Note: the PDK is modified. The flow below ran on ASAP7 with modified .lib files, in which the cells' delays, pin capacitances and power were randomly rescaled. The results are therefore not those of the original ASAP7. The other PDK files (.lef, .gds, wire RC) are unchanged.

===== config.mk =====
export PLATFORM = asap7
export DESIGN_NAME = memcpy_burst_arbiter
export DESIGN_NICKNAME = d
export VERILOG_FILES = /design/src/rtl/memcpy_burst_arbiter.sv
export SDC_FILE = /design/constraint.sdc
export NUM_CORES = 1
export LEC_CHECK = 0
export BUFFER_PORTS_ARGS = -buffer_cell BUFx3_ASAP7_75t_R
export CAP_MARGIN = 25
export CORE_MARGIN = 1.2
export CORE_UTILIZATION = 57
export CORNER = TC
export CTS_CLUSTER_SIZE = 30
export DETAILED_ROUTE_END_ITERATION = 10
export GPL_ROUTABILITY_DRIVEN = 0
export MAX_ROUTING_LAYER = M5
export PLACE_DENSITY = 0.83
export SLEW_MARGIN = 10
export SYNTH_ARGS = -nofsm -noshare
export SYNTH_HDL_FRONTEND = slang
export SYNTH_SLANG_ARGS = --single-unit
export TC_NLDM_LIB_FILES = /design/modified/asap7sc7p5t_AO_RVT_TT_nldm_211120.lib /design/modified/asap7sc7p5t_INVBUF_RVT_TT_nldm_220122.lib /design/modified/asap7sc7p5t_OA_RVT_TT_nldm_211120.lib /design/modified/asap7sc7p5t_SIMPLE_RVT_TT_nldm_211120.lib /design/modified/asap7sc7p5t_SEQ_RVT_TT_nldm_220123.lib

===== constraint.sdc =====
# times in ps, capacitances in fF
create_clock -name clk -period 460 [get_ports clk]
set_input_delay 69 -clock clk [delete_from_list [all_inputs] [get_ports clk]]
set_output_delay 69 -clock clk [all_outputs]
set_load 5 [all_outputs]

===== src/rtl/memcpy_burst_arbiter.sv =====
// memcpy_burst_arbiter: round-robin sharing of one burst engine across NUM_REQ sequencers.
// Define MEMCPY_ARB_STATS_EN to add per-slot grant counters on grant_cnt.
module memcpy_burst_arbiter #(
   parameter int NUM_REQ = 2,
   parameter int ADDR_W  = 64,
   parameter int LEN_W   = 8,
   parameter int ID_W    = (NUM_REQ > 1) ? $clog2(NUM_REQ) : 1
) (
   input  logic                      clk,
   input  logic                      rst,
   input  logic [NUM_REQ-1:0]        req_start,
   input  logic [NUM_REQ*LEN_W-1:0]  req_len,
   input  logic [NUM_REQ*ADDR_W-1:0] req_addr,
   output logic [NUM_REQ-1:0]        req_busy,
   output logic [NUM_REQ-1:0]        req_done,
   output logic [NUM_REQ-1:0]        req_err,
   output logic                      burst_start,
   output logic [LEN_W-1:0]          burst_len,
   output logic [ADDR_W-1:0]         burst_addr,
   output logic [ID_W-1:0]           burst_owner,
`ifdef MEMCPY_ARB_STATS_EN
   output logic [NUM_REQ*32-1:0]     grant_cnt,
`endif
   input  logic                      burst_done
);

   typedef enum logic {S_IDLE, S_WAIT} state_t;

   state_t             state;
   logic [NUM_REQ-1:0] pending;
   logic [ID_W-1:0]    ptr;
   logic [ID_W-1:0]    owner;
   logic [ID_W-1:0]    sel;
   logic [ID_W-1:0]    cand;
   logic [ID_W-1:0]    sel_nxt;
   logic [ID_W-1:0]    owner_nxt;
   logic               found;
   int                 idx;

   logic [LEN_W-1:0]   slot_len  [NUM_REQ];
   logic [ADDR_W-1:0]  slot_addr [NUM_REQ];

`ifdef MEMCPY_ARB_STATS_EN
   logic [31:0]        cnt [NUM_REQ];

   always_comb begin
      grant_cnt = '0;
      for (int i = 0; i < NUM_REQ; i++)
         grant_cnt[i*32 +: 32] = cnt[i];
   end
`endif

   // First pending slot at or above the pointer, wrapping.
   always_comb begin
      found = 1'b0;
      sel   = '0;
      cand  = '0;
      idx   = 0;
      for (int k = 0; k < NUM_REQ; k++) begin
         idx = int'(ptr) + k;
         if (idx >= NUM_REQ)
            idx = idx - NUM_REQ;
         cand = ID_W'(idx);
         if (!found && pending[cand]) begin
            found = 1'b1;
            sel   = cand;
         end
      end
   end

   assign sel_nxt   = (sel == ID_W'(NUM_REQ-1))   ? '0 : sel + 1'b1;
   assign owner_nxt = (owner == ID_W'(NUM_REQ-1)) ? '0 : owner + 1'b1;

   always_comb begin
      req_busy = pending;
      if (state == S_WAIT)
         req_busy[owner] = 1'b1;
   end

   always_ff @(posedge clk) begin
      for (int i = 0; i < NUM_REQ; i++) begin
         if (req_start[i] && !req_busy[i]) begin
            slot_len[i]  <= req_len[i*LEN_W +: LEN_W];
            slot_addr[i] <= req_addr[i*ADDR_W +: ADDR_W];
         end
      end
   end

   always_ff @(posedge clk) begin
      if (rst) begin
         state       <= S_IDLE;
         pending     <= '0;
         ptr         <= '0;
         owner       <= '0;
         req_done    <= '0;
         req_err     <= '0;
         burst_start <= 1'b0;
         burst_len   <= '0;
         burst_addr  <= '0;
         burst_owner <= '0;
`ifdef MEMCPY_ARB_STATS_EN
         for (int i = 0; i < NUM_REQ; i++)
            cnt[i] <= '0;
`endif
      end else begin
         burst_start <= 1'b0;
         req_done    <= '0;
         for (int i = 0; i < NUM_REQ; i++) begin
            if (req_start[i]) begin
               if (req_busy[i])
                  req_err[i] <= 1'b1;
               else
                  pending[i] <= 1'b1;
            end
         end
         case (state)
            S_IDLE: begin
               if (found) begin
                  pending[sel] <= 1'b0;
                  owner        <= sel;
                  if (slot_len[sel] != '0) begin
                     burst_start <= 1'b1;
                     burst_len   <= slot_len[sel];
                     burst_addr  <= slot_addr[sel];
                     burst_owner <= sel;
                     state       <= S_WAIT;
`ifdef MEMCPY_ARB_STATS_EN
                     cnt[sel]    <= cnt[sel] + 32'd1;
`endif
                  end else begin
                     req_done[sel] <= 1'b1;
                     ptr           <= sel_nxt;
                  end
               end
            end
            S_WAIT: begin
               if (burst_done) begin
                  req_done[owner] <= 1'b1;
                  ptr             <= owner_nxt;
                  state           <= S_IDLE;
               end
            end
            default: state <= S_IDLE;
         endcase
      end
   end

endmodule


===== asap7_excerpts/config.mk =====
# Excerpt of asap7/config.mk
# A value set with ?= is a default, which the design's own settings replace.
export DONT_USE_CELLS          = *x1p*_ASAP7* *xp*_ASAP7*
export DONT_USE_CELLS          += SDF* ICG*
export MIN_ROUTING_LAYER       ?= M2
export MIN_CLK_ROUTING_LAYER   ?= M4
export MAX_ROUTING_LAYER       ?= M7

===== asap7_excerpts/tech.lef =====
# Excerpt of asap7/lef/asap7_tech_1x_201209.lef
LAYER M1
  TYPE ROUTING ;
  DIRECTION VERTICAL ;
  PITCH 0.036 ;
  WIDTH 0.018 ;
END M1
LAYER M2
  TYPE ROUTING ;
  DIRECTION HORIZONTAL ;
  WIDTH 0.018 ;
  PITCH 0.045 0.036 ;
END M2
LAYER M3
  TYPE ROUTING ;
  DIRECTION VERTICAL ;
  PITCH 0.036 ;
  WIDTH 0.018 ;
END M3
LAYER M4
  TYPE ROUTING ;
  DIRECTION HORIZONTAL ;
  PITCH 0.048 ;
  WIDTH 0.024 ;
END M4
LAYER M5
  TYPE ROUTING ;
  DIRECTION VERTICAL ;
  PITCH 0.048 ;
  WIDTH 0.024 ;
END M5
LAYER M6
  TYPE ROUTING ;
  DIRECTION HORIZONTAL ;
  PITCH 0.064 ;
  WIDTH 0.032 ;
END M6
LAYER M7
  TYPE ROUTING ;
  DIRECTION VERTICAL ;
  PITCH 0.064 ;
  WIDTH 0.032 ;
  TYPE ROUTING ;
  DIRECTION VERTICAL ;
END M7
# Excerpt of asap7/lef/asap7sc7p5t_28_R_1x_220121a.lef
SITE asap7sc7p5t
  CLASS CORE ;
  SIZE 0.054 BY 0.270 ;
END asap7sc7p5t

===== asap7_excerpts/setRC.tcl =====
# Excerpt of asap7/setRC.tcl
# Resistance in kohm and capacitance in fF, per um of wire. Final timing uses extracted values instead.
set_layer_rc -layer M2 -resistance 4.62311E-02 -capacitance 1.84542E-01
set_layer_rc -layer M3 -resistance 3.63251E-02 -capacitance 1.53955E-01
set_layer_rc -layer M4 -resistance 2.03083E-02 -capacitance 1.89434E-01
set_layer_rc -layer M5 -resistance 1.93005E-02 -capacitance 1.71593E-01
set_layer_rc -layer M6 -resistance 1.18619E-02 -capacitance 1.76146E-01
set_layer_rc -layer M7 -resistance 1.25311E-02 -capacitance 1.47030E-01
set_wire_rc -signal -resistance 3.23151E-02 -capacitance 1.73323E-01
set_wire_rc -clock -resistance 5.13971E-02 -capacitance 1.44549E-01

===== asap7_excerpts/modified/cells.lib =====
/* modified .lib: these are not the original PDK's values */
/* An excerpt, not the whole library; the values are the modified ones that the flow read. Cells:
   for some kinds of gate, the type with the most total area after synthesis of run 1. It also
   covers part of the worst setup path after layout of run 1. Some of that path's arcs have their
   delay table, with only the index points near the path's slews and loads. Of an arc's conditions,
   only those that set its delay on the path are kept. Further tables are examples, with their first
   few index points only. Units and nominal conditions, the same in each file, are given once.
   Everything else is left out. */
/* /design/modified/asap7sc7p5t_AO_RVT_TT_nldm_211120.lib (modified) */
library (asap7sc7p5t_AO_RVT_TT_nldm_211120) {
  delay_model : table_lookup;
  capacitive_load_unit (1,ff);
  leakage_power_unit : "1pW";
  time_unit : "1ps";
  voltage_unit : "1V";
  nom_voltage : 0.7;
  lu_table_template (delay_template_7x7_x1) {
    variable_1 : input_net_transition;
    variable_2 : total_output_net_capacitance;
  }
  power_lut_template (power_template_7x7_x1) {
    variable_1 : input_transition_time;
    variable_2 : total_output_net_capacitance;
  }
  cell (AO211x2_ASAP7_75t_R) {
    area : 0.23328;
    leakage_power () {
      value : 215.93;
    }
    pin (Y) {
      direction : output;
      function : "(A1 * A2) + (B) + (C)";
      max_capacitance : 92.16;
      internal_power () {
        related_pin : "C";
        when : "(!A1 * !A2 * !B)";
        rise_power (power_template_7x7_x1) {
          index_1 ("5, 10, 20");
          index_2 ("1.44, 2.88, 5.76");
          values ( \
            "0.220775, 0.232481, 0.245136", \
            "0.209976, 0.221356, 0.233856", \
            "0.195519, 0.203364, 0.214608" \
          );
        }
      }
    }
    pin (A1) {
      direction : input;
      capacitance : 0.949885;
    }
    pin (A2) {
      direction : input;
      capacitance : 0.89501;
    }
    pin (B) {
      direction : input;
      capacitance : 0.861141;
    }
    pin (C) {
      direction : input;
      capacitance : 0.902862;
    }
  }
  cell (AO21x1_ASAP7_75t_R) {
    area : 0.08748;
    pin (Y) {
      direction : output;
      function : "(A1 * A2) + (B)";
      max_capacitance : 46.08;
      timing () {
        related_pin : "A1";
        timing_sense : positive_unate;
        timing_type : combinational;
        cell_fall (delay_template_7x7_x1) {
          index_1 ("40, 80, 160");
          index_2 ("1.44, 2.88");
          values ( \
            "27.4337, 31.8688", \
            "33.7737, 38.2823", \
            "42.6842, 47.3556" \
          );
        }
      }
    }
    pin (A1) {
      direction : input;
      capacitance : 0.583826;
    }
    pin (A2) {
      direction : input;
      capacitance : 0.598521;
    }
    pin (B) {
      direction : input;
      capacitance : 0.599274;
    }
  }
}
/* /design/modified/asap7sc7p5t_INVBUF_RVT_TT_nldm_220122.lib (modified) */
library (asap7sc7p5t_INVBUF_RVT_TT_nldm_211120) {
  lu_table_template (delay_template_7x7_x1) {
    variable_1 : input_net_transition;
    variable_2 : total_output_net_capacitance;
  }
  cell (BUFx2_ASAP7_75t_R) {
    area : 0.0729;
    leakage_power () {
      value : 100.955;
    }
    pin (Y) {
      direction : output;
      function : "A";
      max_capacitance : 92.16;
    }
    pin (A) {
      direction : input;
      capacitance : 0.603735;
    }
  }
  cell (BUFx3_ASAP7_75t_R) {
    area : 0.08748;
    pin (Y) {
      direction : output;
      function : "A";
      max_capacitance : 92.16;
      timing () {
        related_pin : "A";
        timing_sense : positive_unate;
        timing_type : combinational;
        cell_rise (delay_template_7x7_x1) {
          index_1 ("20, 40");
          index_2 ("46.08, 92.16");
          values ( \
            "73.4103, 128.873", \
            "78.2374, 133.728" \
          );
        }
      }
    }
    pin (A) {
      direction : input;
      capacitance : 0.711437;
    }
  }
  cell (INVx1_ASAP7_75t_R) {
    area : 0.04374;
    leakage_power () {
      value : 52.182;
    }
    pin (Y) {
      direction : output;
      function : "!A";
      max_capacitance : 46.08;
    }
    pin (A) {
      direction : input;
      capacitance : 0.663323;
    }
  }
  cell (INVx3_ASAP7_75t_R) {
    area : 0.0729;
    pin (Y) {
      direction : output;
      function : "!A";
      max_capacitance : 92.16;
      timing () {
        related_pin : "A";
        timing_sense : negative_unate;
        timing_type : combinational;
        cell_rise (delay_template_7x7_x1) {
          index_1 ("40, 80");
          index_2 ("23.04, 46.08");
          values ( \
            "45.2497, 73.904", \
            "59.5268, 88.4599" \
          );
        }
      }
    }
    pin (A) {
      direction : input;
      capacitance : 1.89054;
    }
  }
}
/* /design/modified/asap7sc7p5t_OA_RVT_TT_nldm_211120.lib (modified) */
library (asap7sc7p5t_OA_RVT_TT_nldm_211120) {
  lu_table_template (delay_template_7x7_x1) {
    variable_1 : input_net_transition;
    variable_2 : total_output_net_capacitance;
  }
  cell (OA211x2_ASAP7_75t_R) {
    area : 0.11664;
    leakage_power () {
      value : 106.159;
    }
    pin (Y) {
      direction : output;
      function : "(A1 * B * C) + (A2 * B * C)";
      max_capacitance : 92.16;
    }
    pin (A1) {
      direction : input;
      capacitance : 0.366069;
    }
    pin (A2) {
      direction : input;
      capacitance : 0.387681;
    }
    pin (B) {
      direction : input;
      capacitance : 0.295359;
    }
    pin (C) {
      direction : input;
      capacitance : 0.303341;
    }
  }
  cell (OAI21x1_ASAP7_75t_R) {
    area : 0.11664;
    pin (Y) {
      direction : output;
      function : "(!A1 * !A2) + (!B)";
      max_capacitance : 46.08;
      timing () {
        related_pin : "A1";
        timing_sense : negative_unate;
        timing_type : combinational;
        cell_fall (delay_template_7x7_x1) {
          index_1 ("160, 320");
          index_2 ("0.72, 1.44");
          values ( \
            "23.6498, 30.401", \
            "28.3887, 37.61" \
          );
        }
      }
      timing () {
        related_pin : "B";
        timing_sense : negative_unate;
        timing_type : combinational;
        when : "(!A1 * A2)";
        cell_fall (delay_template_7x7_x1) {
          index_1 ("80, 160, 320");
          index_2 ("2.88, 5.76");
          values ( \
            "38.9192, 53.3172", \
            "50.8718, 70.303", \
            "66.5669, 92.3193" \
          );
        }
      }
    }
    pin (A1) {
      direction : input;
      capacitance : 0.8343;
    }
    pin (A2) {
      direction : input;
      capacitance : 0.714373;
    }
    pin (B) {
      direction : input;
      capacitance : 0.938018;
    }
  }
}
/* /design/modified/asap7sc7p5t_SIMPLE_RVT_TT_nldm_211120.lib (modified) */
library (asap7sc7p5t_SIMPLE_RVT_TT_nldm_211120) {
  lu_table_template (delay_template_7x7_x1) {
    variable_1 : input_net_transition;
    variable_2 : total_output_net_capacitance;
  }
  power_lut_template (power_template_7x7_x1) {
    variable_1 : input_transition_time;
    variable_2 : total_output_net_capacitance;
  }
  cell (AND4x1_ASAP7_75t_R) {
    area : 0.10206;
    leakage_power () {
      value : 88.4427;
    }
    pin (Y) {
      direction : output;
      function : "(A * B * C * D)";
      max_capacitance : 46.08;
      timing () {
        related_pin : "A";
        timing_sense : positive_unate;
        timing_type : combinational;
        cell_rise (delay_template_7x7_x1) {
          index_1 ("5, 10");
          index_2 ("0.72, 1.44, 2.88");
          values ( \
            "30.907, 35.7479, 43.9399", \
            "32.2316, 37.114, 45.2457" \
          );
        }
      }
    }
    pin (A) {
      direction : input;
      capacitance : 0.552997;
    }
    pin (B) {
      direction : input;
      capacitance : 0.513845;
    }
    pin (C) {
      direction : input;
      capacitance : 0.510853;
    }
    pin (D) {
      direction : input;
      capacitance : 0.528034;
    }
  }
  cell (NAND2x1_ASAP7_75t_R) {
    area : 0.08748;
    leakage_power () {
      value : 77.5502;
    }
    pin (Y) {
      direction : output;
      function : "(!A) + (!B)";
      max_capacitance : 46.08;
      timing () {
        related_pin : "A";
        timing_sense : negative_unate;
        timing_type : combinational;
        cell_rise (delay_template_7x7_x1) {
          index_1 ("5, 10, 20");
          index_2 ("0.72, 1.44");
          values ( \
            "14.0091, 18.0108", \
            "16.3249, 20.4579", \
            "21.2634, 25.3186" \
          );
        }
      }
    }
    pin (A) {
      direction : input;
      capacitance : 0.901067;
    }
    pin (B) {
      direction : input;
      capacitance : 0.901201;
    }
  }
  cell (NOR2x1_ASAP7_75t_R) {
    area : 0.08748;
    leakage_power () {
      value : 55.8027;
    }
    pin (Y) {
      direction : output;
      function : "(!A * !B)";
      max_capacitance : 46.08;
      timing () {
        related_pin : "A";
        timing_sense : negative_unate;
        timing_type : combinational;
        cell_rise (delay_template_7x7_x1) {
          index_1 ("5, 10, 20");
          index_2 ("0.72, 1.44");
          values ( \
            "8.64141, 11.2537", \
            "10.0414, 12.6743", \
            "12.2642, 15.1939" \
          );
        }
      }
      internal_power () {
        related_pin : "B";
        rise_power (power_template_7x7_x1) {
          index_1 ("5, 10");
          index_2 ("0.72, 1.44, 2.88");
          values ( \
            "0.232643, 0.237202, 0.240478", \
            "0.225267, 0.232283, 0.234229" \
          );
        }
      }
    }
    pin (A) {
      direction : input;
      capacitance : 0.961306;
    }
    pin (B) {
      direction : input;
      capacitance : 0.976493;
    }
  }
  cell (OR4x1_ASAP7_75t_R) {
    area : 0.10206;
    leakage_power () {
      value : 87.0504;
    }
    pin (Y) {
      direction : output;
      function : "(A) + (B) + (C) + (D)";
      max_capacitance : 46.08;
      timing () {
        related_pin : "A";
        timing_sense : positive_unate;
        timing_type : combinational;
        cell_rise (delay_template_7x7_x1) {
          index_1 ("5, 10");
          index_2 ("0.72, 1.44, 2.88");
          values ( \
            "19.5699, 24.0152, 32.4585", \
            "22.0275, 26.4518, 34.903" \
          );
        }
      }
    }
    pin (A) {
      direction : input;
      capacitance : 0.441169;
    }
    pin (B) {
      direction : input;
      capacitance : 0.408373;
    }
    pin (C) {
      direction : input;
      capacitance : 0.405355;
    }
    pin (D) {
      direction : input;
      capacitance : 0.419752;
    }
  }
}
/* /design/modified/asap7sc7p5t_SEQ_RVT_TT_nldm_220123.lib (modified) */
library (asap7sc7p5t_SEQ_RVT_TT_nldm_220123) {
  lu_table_template (delay_template_7x7) {
    variable_1 : input_net_transition;
    variable_2 : total_output_net_capacitance;
  }
  power_lut_template (passive_power_template_7x1) {
    variable_1 : input_transition_time;
  }
  cell (DFFHQNx1_ASAP7_75t_R) {
    area : 0.2916;
    leakage_power () {
      value : 179.195;
    }
    pin (QN) {
      direction : output;
      function : "IQN";
      max_capacitance : 46.08;
      timing () {
        related_pin : "CLK";
        timing_sense : non_unate;
        timing_type : rising_edge;
        cell_fall (delay_template_7x7) {
          index_1 ("10, 20, 40");
          index_2 ("1.44, 2.88");
          values ( \
            "80.6444, 93.452", \
            "85.6847, 98.4896", \
            "94.3541, 107.156" \
          );
        }
      }
    }
    pin (CLK) {
      direction : input;
      capacitance : 0.465241;
      internal_power () {
        when : "(!D * !QN)";
        fall_power (passive_power_template_7x1) {
          index_1 ("5, 10");
          values ( \
            "0.550884, 0.547589" \
          );
        }
      }
    }
    pin (D) {
      direction : input;
      capacitance : 0.547646;
    }
    ff (IQN,IQNN) {
      clocked_on : "CLK";
      next_state : "!D";
    }
  }
}

(results with the modified .lib)
**After elaboration in Yosys (flattened, before gate mapping)**

Memory sizes are Yosys's and may differ from the RTL's. A register that Yosys moved wholly into a read port is not among the register bits.
Index checks and enable logic that the tools add are counted.

- Flip-flop bits (word level): 19
- RAM bits: 144
- Bits of input ports: 149
- Memories kept: 2

Memory list:

| memory | depth | bits a word | read ports | clocked after Yosys merged registers in | wr ports | line | source |
|---|---|---|---|---|---|---|---|
| slot_addr | 2 | 64 | 1 | 1 | 2 | 41 | `logic [ADDR_W-1:0] slot_addr [NUM_REQ];` |
| slot_len | 2 | 8 | 1 | 0 | 2 | 40 | `logic [LEN_W-1:0] slot_len [NUM_REQ];` |

- Add/subtract/negate cells: 5
- Magnitude comparators: 8
- Equality and inequality tests: 3
- Muxes and demuxes: 41
- Bitwise operators: 4
- Reduce and logical (&&, ||, !) cells: 15

Operators by type and width:

| kind | number |
|---|---|
| $mux W1 | 30 |
| $mux W2 | 6 |
| $lt A1 B2 Y1 const B | 4 |
| $reduce_bool A8 Y1 | 1 |
| $ne A2 B2 Y1 const B | 3 |
| $reduce_and A2 Y1 | 3 |
| $reduce_and A3 Y1 | 2 |
| $logic_and A1 B1 Y1 | 5 |
| $pmux W1 S2 | 2 |
| $pmux W2 S2 | 1 |
| $logic_not A1 Y1 | 3 |
| $add A1 B1 Y1 const B | 2 |
| $add A1 B1 Y2 const B | 1 |
| $and A2 B2 Y2 | 1 |
| $demux W1 S1 | 2 |
| $ge A1 B1 Y1 const B | 2 |
| $ge A1 B2 Y1 const B | 1 |
| $ge A2 B2 Y1 const B | 1 |
| $not A2 Y2 | 1 |
| $or A2 B2 Y2 | 1 |
| $reduce_or A2 Y1 | 1 |
| $sub A1 B1 Y1 const B | 2 |
| $not A1 Y1 | 1 |

**Logic depth before layout (Yosys ltp)**

Gate-level depths: netlist of run 1.

- Depth in word-level cells: 16
- Mapped depth: 8
- Mapped depth without buffers: 5

**Worst setup path after synthesis of run 1**

No wires, ideal clock.

- Kind: flip-flop to flip-flop
- Start: register pending[1]
- End: register burst_len[0] (read register of slot_len)
- Arrival time: 306.4 ps
- Slack: 120.9 ps
- Cell stages (with the launch flop): 8
- Path buffers: 2
- Cells stage by stage: DFFHQNx1 -> INVx3 -> OAI21x1 -> BUFx3 -> BUFx3 -> AO211x2 -> OR4x1 -> OAI21x1

- Longest elaborated chain between the ends: 9
- Elaborated cells between the ends (all ways): 13
- Those cells by class: mux: 8; reduce/logical: 4; memory: 1

RTL lines:

| what | line | source |
|---|---|---|
| start: declaration | 30 | `logic [NUM_REQ-1:0] pending;` |
| start signal: assignment | 92 | `pending <= '0;` |
| start signal: indexed assignment | 113 | `pending[i] <= 1'b1;` |
| start signal: indexed assignment | 119 | `pending[sel] <= 1'b0;` |
| $mux W1 (not written as such) (2 in a row) | 64 | `if (!found && pending[cand]) begin` |
| $mux W1 | 64 |  |
| $logic_not A1 Y1 | 64 |  |
| $logic_and A1 B1 Y1 | 64 |  |
| $mux W1 | 64 |  |
| $mem_v2 Z2 W8 | n/a |  |
| $reduce_bool A8 Y1 | 121 | `if (slot_len[sel] != '0) begin` |
| $reduce_and A3 Y1 (no source line) | n/a |  |
| end: declaration | 18 | `output logic [LEN_W-1:0] burst_len,` |

Several ways; a longest one is shown, not always the timed one. The select of a mux whose other input is x is not followed.
A chain may end at the register's enable or synchronous reset.

**Worst setup path after layout of run 1**

- Start: register pending[1]
- End: register burst_addr[11] (read register of slot_addr)

- Longest elaborated chain between the ends: 9
- Elaborated cells between the ends (all ways): 13
- Those cells by class: mux: 8; reduce/logical: 4; memory: 1

RTL lines:

| what | line | source |
|---|---|---|
| $mux W1 (not written as such) (2 in a row) | 64 |  |
| $mux W1 | 64 |  |
| $logic_not A1 Y1 | 64 |  |
| $logic_and A1 B1 Y1 | 64 |  |
| $mux W1 | 64 |  |
| $mem_v2 Z2 W8 | n/a |  |
| $reduce_bool A8 Y1 | 121 |  |
| $reduce_and A3 Y1 (no source line) | n/a |  |
| end: declaration | 19 | `output logic [ADDR_W-1:0] burst_addr,` |

Several ways; a longest one is shown, not always the timed one. The select of a mux whose other input is x is not followed.

**Cells and area after synthesis of run 1, for the excerpt's cell types**

Cells by type:

| cell type | number | total area (um2) |
|---|---|---|
| DFFHQNx1 | 227 | 66.193 |
| AO211x2 | 72 | 16.796 |
| AO21x1 | 150 | 13.122 |
| NOR2x1 | 147 | 12.860 |
| OA211x2 | 77 | 8.981 |
| OAI21x1 | 75 | 8.748 |
| OR4x1 | 73 | 7.450 |
| BUFx2 | 93 | 6.780 |
| INVx1 | 83 | 3.630 |
| BUFx3 | 9 | 0.787 |
| AND4x1 | 5 | 0.510 |
| NAND2x1 | 1 | 0.087 |
| INVx3 | 1 | 0.073 |
| other types (10) | 108 | 10.148 |
| total | 1121 | 156.166 |

**Cell delays on the worst setup path of the routed design of run 1**

Loads are pin plus wire capacitance. Wire resistance can move a delay away from a plain table lookup.

- Kind: flip-flop to flip-flop
- Launch clock arrival: 89.1 ps

Arcs:

| cell type | arc | edge in and out | input wire delay (ps) | input slew (ps) | load (fF) | cell delay (ps) | arrival at the output (ps) |
|---|---|---|---|---|---|---|---|
| DFFHQNx1 | CLK -> QN | rise -> fall | 0.0 | 14.7 | 2.71 | 94.3 | 183.4 |
| INVx3 | A -> Y | fall -> rise | 0.1 | 52.6 | 26.72 | 51.6 | 235.1 |
| OAI21x1 | B -> Y | rise -> fall | 2.3 | 87.2 | 3.57 | 43.5 | 280.9 |
| BUFx3 | A -> Y | fall -> fall | 0.2 | 51.7 | 19.95 | 43.2 | 324.4 |
| AO21x1 | A1 -> Y | fall -> fall | 0.8 | 51.9 | 2.03 | 31.0 | 356.2 |
| AOI21x1 | A1 -> Y | fall -> rise | 0.3 | 16.5 | 2.30 | 15.7 | 372.1 |
| BUFx3 | A -> Y | rise -> rise | 0.1 | 33.9 | 48.46 | 64.2 | 436.4 |
| OAI21x1 | A1 -> Y | rise -> fall | 24.9 | 166.1 | 0.84 | 25.0 | 486.4 |

- Arrival time: 486.5 ps
- Data required time: 531.2 ps
- Slack: 44.8 ps

(results with the modified .lib)
==> impl_metrics.py, run 1 <==
metrics = {
    "outcome": {
        "status": "completed",
    },
    "synthesis": {
        "async_flop_share_pct": 0,
        "ys_ff_latch": 227,
        "synth_nets": 1270,
        "synth_cell_types": 23,
        "synth_ff_type": "DFFHQNx1",
        "avgSynthCellArea_um2": 0.139,
        "netlist_area_um2": 156,
        "postSynthCellCount": 1121,
        "yosysWarnings": 1,
        "synthTopCellsByArea": "DFFHQNx1, AO211x2, AO21x1",
        "synth_top_area_share_pct": 42.4,
        "yosys.area.top_type": "DFFHQNx1",
        "synth_seq_area_share_pct": 42.4,
    },
    "detailed_routing": {
        "drt-total-wl_um": 3770,
        "drc": 0,
        "vias": 12048,
        "detail_route.wl_per_cell_um": 2.25,
        "ant_nets": 0,
        "via_per_inst": 7.19,
        "drtIter0Drc": 252,
        "firstDrtPassIters": 4,
    },
    "timing": {
        "rsz0062_at_grt": "false",
        "setup_violations": 0,
        "report.final.slew_viol_count": 0,
        "min_period_over_period_pct": 90.3,
        "tightest_slew_ps": 230,
        "finalCriticalPeriod_ps": 415,
        "max_freq_mhz": 2410,
        "clock_skew_ps": 7.83,
        "fin_ws_ps": 44.8,
        "hold_slack_ps": 3.57,
        "hold_viol": 0,
        "tns_ps": 0,
        "slew_headroom_pct": 28.1,
    },
    "global_routing": {
        "overflow": 0,
        "grt_pass1_wl_um": 5570,
        "grt_max_degree": 93,
        "grtUsageTotal_pct": 15.0,
        "grt_pass1_vias": 10950,
    },
    "die": {
        "start_util_pct": 58.5,
        "dieArea_um2": 359,
        "core_area_um2": 267,
        "die_w_um": 19.0,
        "io_pins": 229,
        "die_h_um": 19.0,
        "rows": 60,
    },
    "power_and_ir_drop": {
        "leakagePower_nw": 146,
        "ir_worst_vdd_uv": 6770,
        "p_per_area_nw_per_um2": 10200,
        "p_total_mw": 2.02,
    },
    "place": {
        "dp.cells": 1376,
        "post-place-ws_ps": 60.4,
        "dp_hpwl_um": 2190,
        "placed_area_um2": 173,
        "io_buffer_count": 228,
    },
    "clock_tree": {
        "hold_buffers": 194,
        "cts_resized": 0,
        "cts_setup_buffers": 0,
        "cts_root_buffer": "BUFx4",
        "cts.sink_count": 227,
        "clkTransAtPathRegs_ps": 15,
        "cts_tree": "done",
        "cts_buffers": 25,
        "clockBufferDepth": 3,
        "insertion_delay_ps": 90,
        "cts_htree_levels": 1,
    },
    "hold_path": {
        "holdCritStartpoint": "req_addr[119]",
        "hold_path.class": "input port to register",
    },
    "cells_and_area": {
        "layout.nets": 1696,
        "final_layout_size_suffix_gt1_share_pct": 50.6,
        "fin_cells": 1676,
        "diodes": 0,
        "stdcell_area_um2": 198,
        "final_util_pct": 74.1,
        "syn_to_final_growth_pct": 26.6,
    },
    "worst_setup_path": {
        "worstSetupStartpoint": "pending[1]",
        "setup.worst_path.start_class": "register",
        "critPathRequiredTime_ps": 531,
        "end_kind": "register",
        "reg2reg_from": "pending[1]",
        "criticalPathCategory": "register to register",
        "arrival_ps": 486,
        "worstPathMaxFanout": 51,
    },
    "run": {
        "maxCapViolCount": 0,
    },
}
cells in the mapped netlist, types with 9 or more instances:
cell type  instances
DFFHQNx1         227
AO21x1           150
NOR2x1           147
BUFx2             93
INVx1             83
OA211x2           77
OAI21x1           75
OR2x2             74
OR4x1             73
AO211x2           72
BUFx4f            12
BUFx3              9
worst paths after layout:
| check | end | cells after the start | slack [ps] |
|---|---|---|---|
| worst max-delay path | burst_addr[11] | 7 | 45 |
| worst min-delay path | slot_addr[1][55] | 3 | 4 |
| worst max register to register | burst_addr[11] | 7 | 45 |
| worst min register to register | slot_addr[1][2] | 2 | 89 |
layout make-up:
cell class | instances | area, um2
Clock inverter | 1 | 0.0729
Fill cell | 1105 | 69.2
Tap cell | 120 | 3.50
Clock buffer | 35 | 5.32
Sequential cell | 227 | 66.2
Multi-Input combinational cell | 693 | 77.0
Timing Repair Buffer | 515 | 41.8
Inverter | 85 | 3.76
where the power goes:
part	switching (mW)	leakage [nW]	internal, mW	total [mW]
clock network	0.196	5.29	0.310	0.506
registers	0.0824	40.3	0.748	0.830
logic	0.295	101	0.393	0.688
total	0.573	146	1.45	2.02
critical path, cell delays in order (launching register included):
cell	delay, ps
DFFHQNx1	94
INVx3	52
OAI21x1	43
BUFx3	43
AO21x1	31
AOI21x1	16
BUFx3	64
OAI21x1	25
cells by family after synthesis:
group | count (synthesis) | synth area share, %
compound gates | 384 | 31.2
simple gates | 309 | 18.0
buf+inv | 201 | 8.34
flops | 227 | 42.4
flip-flops by register name (all words and copies together), names as in the netlist:
| register | cells |
|---|---|
| pending | 2 |
| req_done | 2 |
| slot_addr | 128 |
| state | 1 |
| burst_owner | 1 |
| burst_start | 1 |
| ptr | 1 |
| slot_len | 16 |
| burst_addr | 64 |
| req_err | 2 |
| owner | 1 |
| burst_len | 8 |
routing by layer:
layer | up-vias | wire [um] | global-route usage [%]
M2 | 6345 | 1270 | 24.8
M7 | - | 0 | -
M5 | 0 | 165 | 3.18
M4 | 173 | 375 | 2.80
M1 | 4717 | - | -
M3 | 813 | 1950 | 25.0
M6 | 0 | 0 | -
placed cells by master (no fill, tap or decap), drive strengths merged, types with 4 or more instances in the layout:
cell type,netlist,final
BUF,116,550
DFFHQN,227,227
AO21,150,150
NOR2,147,147
INV,85,86
OA211,77,77
OAI21,75,75
OR2,74,74
OR4,73,73
AO211,72,72
AND4,5,5
OA21,5,5
AND2,5,5
AND3,4,4
Power figures use the tool's default switching activity.
==> run 2: changes to the inputs <==
--- a/config.mk
+++ b/config.mk
@@ -5,16 +5,16 @@
 export SDC_FILE = /design/constraint.sdc
 export NUM_CORES = 1
 export LEC_CHECK = 0
+export ABC_AREA = 1
 export BUFFER_PORTS_ARGS = -buffer_cell BUFx3_ASAP7_75t_R
 export CAP_MARGIN = 25
 export CORE_MARGIN = 1.2
-export CORE_UTILIZATION = 57
+export CORE_UTILIZATION = 56
 export CORNER = TC
-export CTS_CLUSTER_SIZE = 30
 export DETAILED_ROUTE_END_ITERATION = 10
 export GPL_ROUTABILITY_DRIVEN = 0
 export MAX_ROUTING_LAYER = M5
-export PLACE_DENSITY = 0.83
+export PLACE_DENSITY = 0.82
 export SLEW_MARGIN = 10
 export SYNTH_ARGS = -nofsm -noshare
 export SYNTH_HDL_FRONTEND = slang
(results with the modified .lib)
==> run 2 against run 1 <==
Effect of this change: via count decreased by 13%; power increased by 14%; count of clock-buffer cells in the layout increased by 7; routed wire length decreased by 16%; combinational power increased by 33%; maximum frequency decreased by 0.76%; critical path type unchanged.
==> impl_metrics.py, run 2 <==
metrics = {
    "timing": {
        "hold_slack_ps": 4.53,
        "clock_skew_ps": 7.81,
        "min_period_over_period_pct": 91.0,
        "slew_headroom_pct": 10.2,
        "report.final.slew_viol_count": 0,
        "max_freq_mhz": 2390,
        "tightest_slew_ps": 287,
        "rsz0062_at_grt": "false",
        "setup_violations": 0,
        "tns_ps": 0,
        "finalCriticalPeriod_ps": 418,
        "hold_viol": 0,
    },
    "worst_setup_path": {
        "cp_top_family": "buffers and inverters",
        "cp_num_buf_inv": 4,
        "cpMaxStageDelayCell": "DFFHQNx1",
        "reg2reg_to": "burst_addr[2]",
        "arrival_ps": 477,
        "worst-path-stages": 7,
        "critPathRequiredTime_ps": 519,
        "end_kind": "register",
        "slowest_delay_ps": 83,
        "setup.worst_path.start_class": "register",
        "reg2reg_depth": 7,
        "timing.critical_path.cells": "INVx1 -> AOI21x1 -> BUFx3 -> INVx2 -> BUFx6f -> OA21x2 -> AOI211x1",
        "worstPathMaxFanout": 47,
        "criticalPathCategory": "register to register",
        "rrSetupSlack_ps": 42,
        "reg2reg_from": "pending[0]",
    },
    "synthesis": {
        "async_flop_share_pct": 0,
        "synthTopCellsByCount": "NOR2x1, DFFHQNx1, AO21x1",
        "ys_ff_latch": 227,
        "yosysWarnings": 1,
        "synth_cell_types": 17,
        "postSynthCellCount": 1044,
        "avgSynthCellArea_um2": 0.135,
        "synth_ff_type": "DFFHQNx1",
        "synthTopCellsByArea": "DFFHQNx1, NOR2x1, AO21x1",
        "synth_seq_area_share_pct": 47.1,
        "synth_nets": 1193,
        "netlist_area_um2": 141,
        "yosysMostFrequentCell": "NOR2x1",
        "yosys.area.top_type": "DFFHQNx1",
        "synth_top_area_share_pct": 47.1,
    },
    "die": {
        "die_w_um": 18.2,
        "dieArea_um2": 333,
        "io_pins": 229,
        "rows": 58,
        "start_util_pct": 56.9,
        "core_area_um2": 247,
        "die_h_um": 18.2,
    },
    "hold_path": {
        "holdCritStartpoint": "req_addr[85]",
        "holdPathEnd": "slot_addr[1][21]",
        "hold_path.class": "input port to register",
        "holdPathStages": 3,
    },
    "global_routing": {
        "grt_max_degree": 95,
        "grt_pass1_wl_um": 4790,
        "grt_pass1_vias": 9744,
        "grtUsageTotal_pct": 13.8,
        "overflow": 0,
    },
    "power_and_ir_drop": {
        "ir_worst_vdd_uv": 6430,
        "clkPwrFrac_pct": 23.1,
        "p_seq_share_pct": 37.6,
        "switching_share_pct": 30.2,
        "p_per_area_nw_per_um2": 12600,
        "p_sw_mw": 0.700,
        "leakagePower_nw": 123,
        "comb_power_share_pct": 39.4,
        "p_total_mw": 2.32,
        "internal-power_mw": 1.62,
    },
    "cells_and_area": {
        "syn_to_final_growth_pct": 30.6,
        "largest-register": "slot_addr",
        "seq_area_um2": 66.2,
        "layout.nets": 1628,
        "final_common_cell": "BUFx2",
        "final_layout_size_suffix_gt1_share_pct": 44.9,
        "largest_reg_flops": 128,
        "diodes": 0,
        "multi_input_area_um2": 63.6,
        "final_util_pct": 74.4,
        "biggestRegsByFlops": "slot_addr x128, burst_addr x64, slot_len x16",
        "fill_cells": 1066,
        "mostFrequentLayoutCells": "BUFx2, NOR2x1, BUFx3",
    },
    "clock_tree": {
        "clkTransAtPathRegs_ps": 16,
        "cts_buffers": 25,
        "cts_htree_levels": 1,
        "insertion_delay_ps": 90,
        "cts_root_buffer": "BUFx4",
        "cts.sink_count": 227,
        "clockBufferDepth": 3,
        "cts_tree": "done",
    },
    "detailed_routing": {
        "vias": 10440,
        "ant_nets": 0,
        "drt-total-wl_um": 3180,
        "firstDrtPassIters": 4,
        "drtIter0Drc": 151,
        "detail_route.wl_per_cell_um": 1.97,
        "via_per_inst": 6.48,
        "drc": 0,
    },
    "outcome": {
        "status": "completed",
    },
    "run": {
        "maxCapViolCount": 0,
    },
    "place": {
        "dp_hpwl_um": 1880,
        "io_buffer_count": 228,
    },
}
-- run 2: worst max-delay path by stage --
stage                          start  slack (ps)             end
after floorplan                  ptr         119  burst_addr[10]
after global placement    pending[0]          72  burst_addr[36]
after detailed placement  pending[0]          66  burst_addr[34]
after CTS                 pending[0]          63  burst_addr[41]
after global routing      pending[0]          26  burst_addr[52]
final                     pending[0]          42   burst_addr[2]
-- run 2: per-layer routing --
layer	track usage [%]	vias up	routed length [um]
M1	-	4225	-
M2	22.7	5447	1120
M3	22.6	592	1640
M4	2.69	176	258
M5	3.66	0	163
M6	-	0	0
M7	-	-	0
-- run 2: kinds of logic (layout without fill, tap and decap cells) --
| family | after synthesis | count (layout) | synth area share (%) |
|---|---|---|---|
| AO/OA/AOI/OAI | 312 | 312 | 25.2 |
| flip-flops | 227 | 227 | 47.1 |
| buffers and inverters | 183 | 635 | 7.65 |
| AND/OR/NAND/NOR | 322 | 322 | 20.0 |
-- run 2: cell type report --
class | instances | share of cell area [%]
Timing Repair Buffer | 486 | 21.7
Tap cell | 116 | 1.84
Clock inverter | 2 | 0.0873
Sequential cell | 227 | 36.0
Clock buffer | 42 | 3.18
Multi-Input combinational cell | 634 | 34.6
Inverter | 105 | 2.51
-- run 2: power groups by stage --
stage	registers [mW]	logic [mW]	clock network (mW)
2_1_floorplan	0.877	0.697	0
3_3_place_gp	0.884	0.845	0
3_5_place_dp	0.886	0.852	0
5_1_grt	0.878	0.948	0.555
4_1_cts	0.869	0.892	0.536
6_report	0.871	0.912	0.534
-- run 2: stage by stage --
| stage | setup WS (ps) | std cells | area [um2] |
|---|---|---|---|
| global route | 26.3 | 1612 | 184 |
| finish | 41.6 | 1612 | 184 |
| floorplan | 119 | 1044 | 141 |
| global placement | 71.6 | 1324 | 160 |
| CTS | 62.6 | 1555 | 179 |
| detailed placement | 66.4 | 1324 | 160 |
-- run 2: worst reg2reg max path, stage by stage (launching register included) --
cell and delay, ps:
DFFHQNx1 83, INVx1 18, AOI21x1 42, BUFx3 57, INVx2 69, BUFx6f 38, OA21x2 68, AOI211x1 14
-- run 2: what timing repair did --
action,CTS,global route
hold endpoints to repair,145,57
resized for setup,0,0
setup buffers,0,0
hold buffers,187,57
==> run 3: changes to the inputs <==
--- a/config.mk
+++ b/config.mk
@@ -9,12 +9,11 @@
 export BUFFER_PORTS_ARGS = -buffer_cell BUFx3_ASAP7_75t_R
 export CAP_MARGIN = 25
 export CORE_MARGIN = 1.2
-export CORE_UTILIZATION = 56
+export CORE_UTILIZATION = 40
 export CORNER = TC
 export DETAILED_ROUTE_END_ITERATION = 10
 export GPL_ROUTABILITY_DRIVEN = 0
 export MAX_ROUTING_LAYER = M5
-export PLACE_DENSITY = 0.82
 export SLEW_MARGIN = 10
 export SYNTH_ARGS = -nofsm -noshare
 export SYNTH_HDL_FRONTEND = slang
(results with the modified .lib)
==> run 3 against run 2 <==
Effect of this change: via count shrank 2.6%; power grew 3.8%; design area rose by 3.0%; register-to-register slack about the same.
==> impl_metrics.py, run 3 (synthesized netlist as in run 2, its figures left out) <==
metrics = {
    "outcome": {
        "status": "completed",
    },
    "global_routing": {
        "use_m2_pct": 18.8,
        "grt-busiest-layer": "M2",
        "overflow": 0,
        "use_m4_pct": 1.97,
        "grt_max_degree": 103,
        "grt_pass1_vias": 9853,
        "grt_pass1_wl_um": 4930,
        "use_m3_pct": 16.2,
        "grtUsageTotal_pct": 10.7,
    },
    "place": {
        "dp_hpwl_um": 2020,
        "io_buffer_count": 228,
        "placed_area_um2": 161,
    },
    "hold_path": {
        "holdPathStages": 4,
        "holdCritStartpoint": "burst_done",
        "hold_path.class": "input port to register",
        "holdPathEnd": "req_done[0]",
    },
    "clock_tree": {
        "insertion_delay_ps": 90,
        "cts_root_buffer": "BUFx4",
        "cts.sink_count": 227,
        "cts_tree": "done",
        "cts_setup_buffers": 0,
        "cts_buffers": 25,
        "cts_htree_levels": 1,
        "clockBufferDepth": 3,
        "clkTransAtPathRegs_ps": 15,
    },
    "detailed_routing": {
        "ant_nets": 0,
        "via_per_inst": 6.03,
        "drtIter0Drc": 189,
        "firstDrtPassIters": 4,
        "drt-total-wl_um": 3090,
        "vias": 10164,
        "detail_route.wl_per_cell_um": 1.83,
        "drc": 0,
    },
    "worst_setup_path": {
        "rrSetupSlack_ps": 41,
        "reg2reg_to": "burst_addr[23]",
        "critPathRequiredTime_ps": 524,
        "worstPathMaxFanout": 78,
        "reg2reg_depth": 10,
        "setup.worst_path.start_class": "register",
        "reg2reg_from": "pending[0]",
        "end_kind": "register",
        "arrival_ps": 482,
        "criticalPathCategory": "register to register",
    },
    "cells_and_area": {
        "syn_to_final_growth_pct": 34.5,
        "fill_cells": 1758,
        "final_layout_size_suffix_gt1_share_pct": 46.8,
        "layout.nets": 1680,
        "final_common_cell": "BUFx2",
        "mostFrequentLayoutCells": "BUFx2, BUFx3, NOR2x1",
        "biggestRegsByFlops": "slot_addr x128, burst_addr x64, slot_len x16",
        "stdcell_area_um2": 189,
        "largest_reg_flops": 128,
        "largest-register": "slot_addr",
        "diodes": 0,
    },
    "run": {
        "maxCapViolCount": 0,
    },
    "timing": {
        "clock_skew_ps": 6.24,
        "rsz0062_at_grt": "false",
        "max_freq_mhz": 2390,
        "tightest_slew_ps": 182,
        "min_period_over_period_pct": 91.0,
        "hold_viol": 0,
        "report.final.slew_viol_count": 0,
        "tns_ps": 0,
        "setup_violations": 0,
        "slew_headroom_pct": 43.2,
        "finalCriticalPeriod_ps": 419,
    },
    "power_and_ir_drop": {
        "leakagePower_nw": 127,
        "ir_worst_vdd_uv": 3570,
        "p_per_area_nw_per_um2": 12700,
        "p_total_mw": 2.41,
    },
    "die": {
        "die_w_um": 21.1,
        "start_util_pct": 41.0,
        "rows": 68,
        "io_pins": 229,
        "die_h_um": 21.1,
        "dieArea_um2": 447,
        "core_area_um2": 343,
    },
}
==> run 3: cell types whose count changed in the layout (fill, tap and decap cells not counted), sizes merged <==
cell and change:
BUF +55, INV -1
==> run 3: area by class of cell <==
class	instances	area [um2]	share of cell area [%]
clock buffer	45	7.13	3.77
timing repair buffer	538	43.5	23.0
inverter	105	4.61	2.44
multi-input combinational	634	63.6	33.6
clock inverter	1	0.0729	0.0385
tap	136	3.97	2.10
sequential	227	66.2	35.0
==> run 3: power breakdown <==
group          total [mW]  internal [mW]  switching [mW]  leakage, nW
Combinational       0.912          0.497           0.415         79.8
Sequential          0.868          0.794          0.0735         40.4
Clock               0.626          0.418           0.207         7.16
Total                2.41           1.71           0.696          127
==> run 3: per-stage QoR <==
stage	hold WS (ps)	util (%)	cells	setup slack (ps)
after floorplan	67.7	-	1044	119
after global placement	82.6	46.8	1349	77.8
after detailed placement	82.9	46.8	1349	74.0
after CTS	0.105	54.9	1674	67.7
after global routing	1.10	55.1	1686	25.8
final	8.29	55.1	1686	41.2
==> run 3: how the worst max path moves through the flow <==
stage	end	startpoint	cells after the start
after floorplan	burst_addr[10]	ptr	11
after global placement	burst_addr[32]	pending[0]	10
after detailed placement	burst_addr[32]	pending[0]	10
after CTS	burst_addr[59]	pending[0]	10
after global routing	burst_addr[24]	pending[0]	10
final	burst_addr[23]	pending[0]	10
==> run 3: layer usage <==
| layer | vias to the layer above | wire length (um) |
|---|---|---|
| M7 | - | 0 |
| M6 | 0 | 0 |
| M5 | 0 | 196 |
| M4 | 160 | 179 |
| M3 | 413 | 1430 |
| M2 | 5260 | 1280 |
| M1 | 4331 | - |
==> run 3: critical path, cell delays in order, from the launching register on <==
cell and delay, ps:
DFFHQNx1 84, INVx1 18, AOI21x1 46, NOR2x1 22
NOR2x1 18, NOR2x1 16, AND2x2 28, AOI21x1 21
BUFx24 36, NOR2x1 30, AOI211x1 15
==> run 3: timing repair <==
| item | in CTS | in global routing |
|---|---|---|
| hold buffers | 279 | 12 |
| endpoints found under the hold margin | 146 | 12 |
| resized for setup | 0 | 0 |
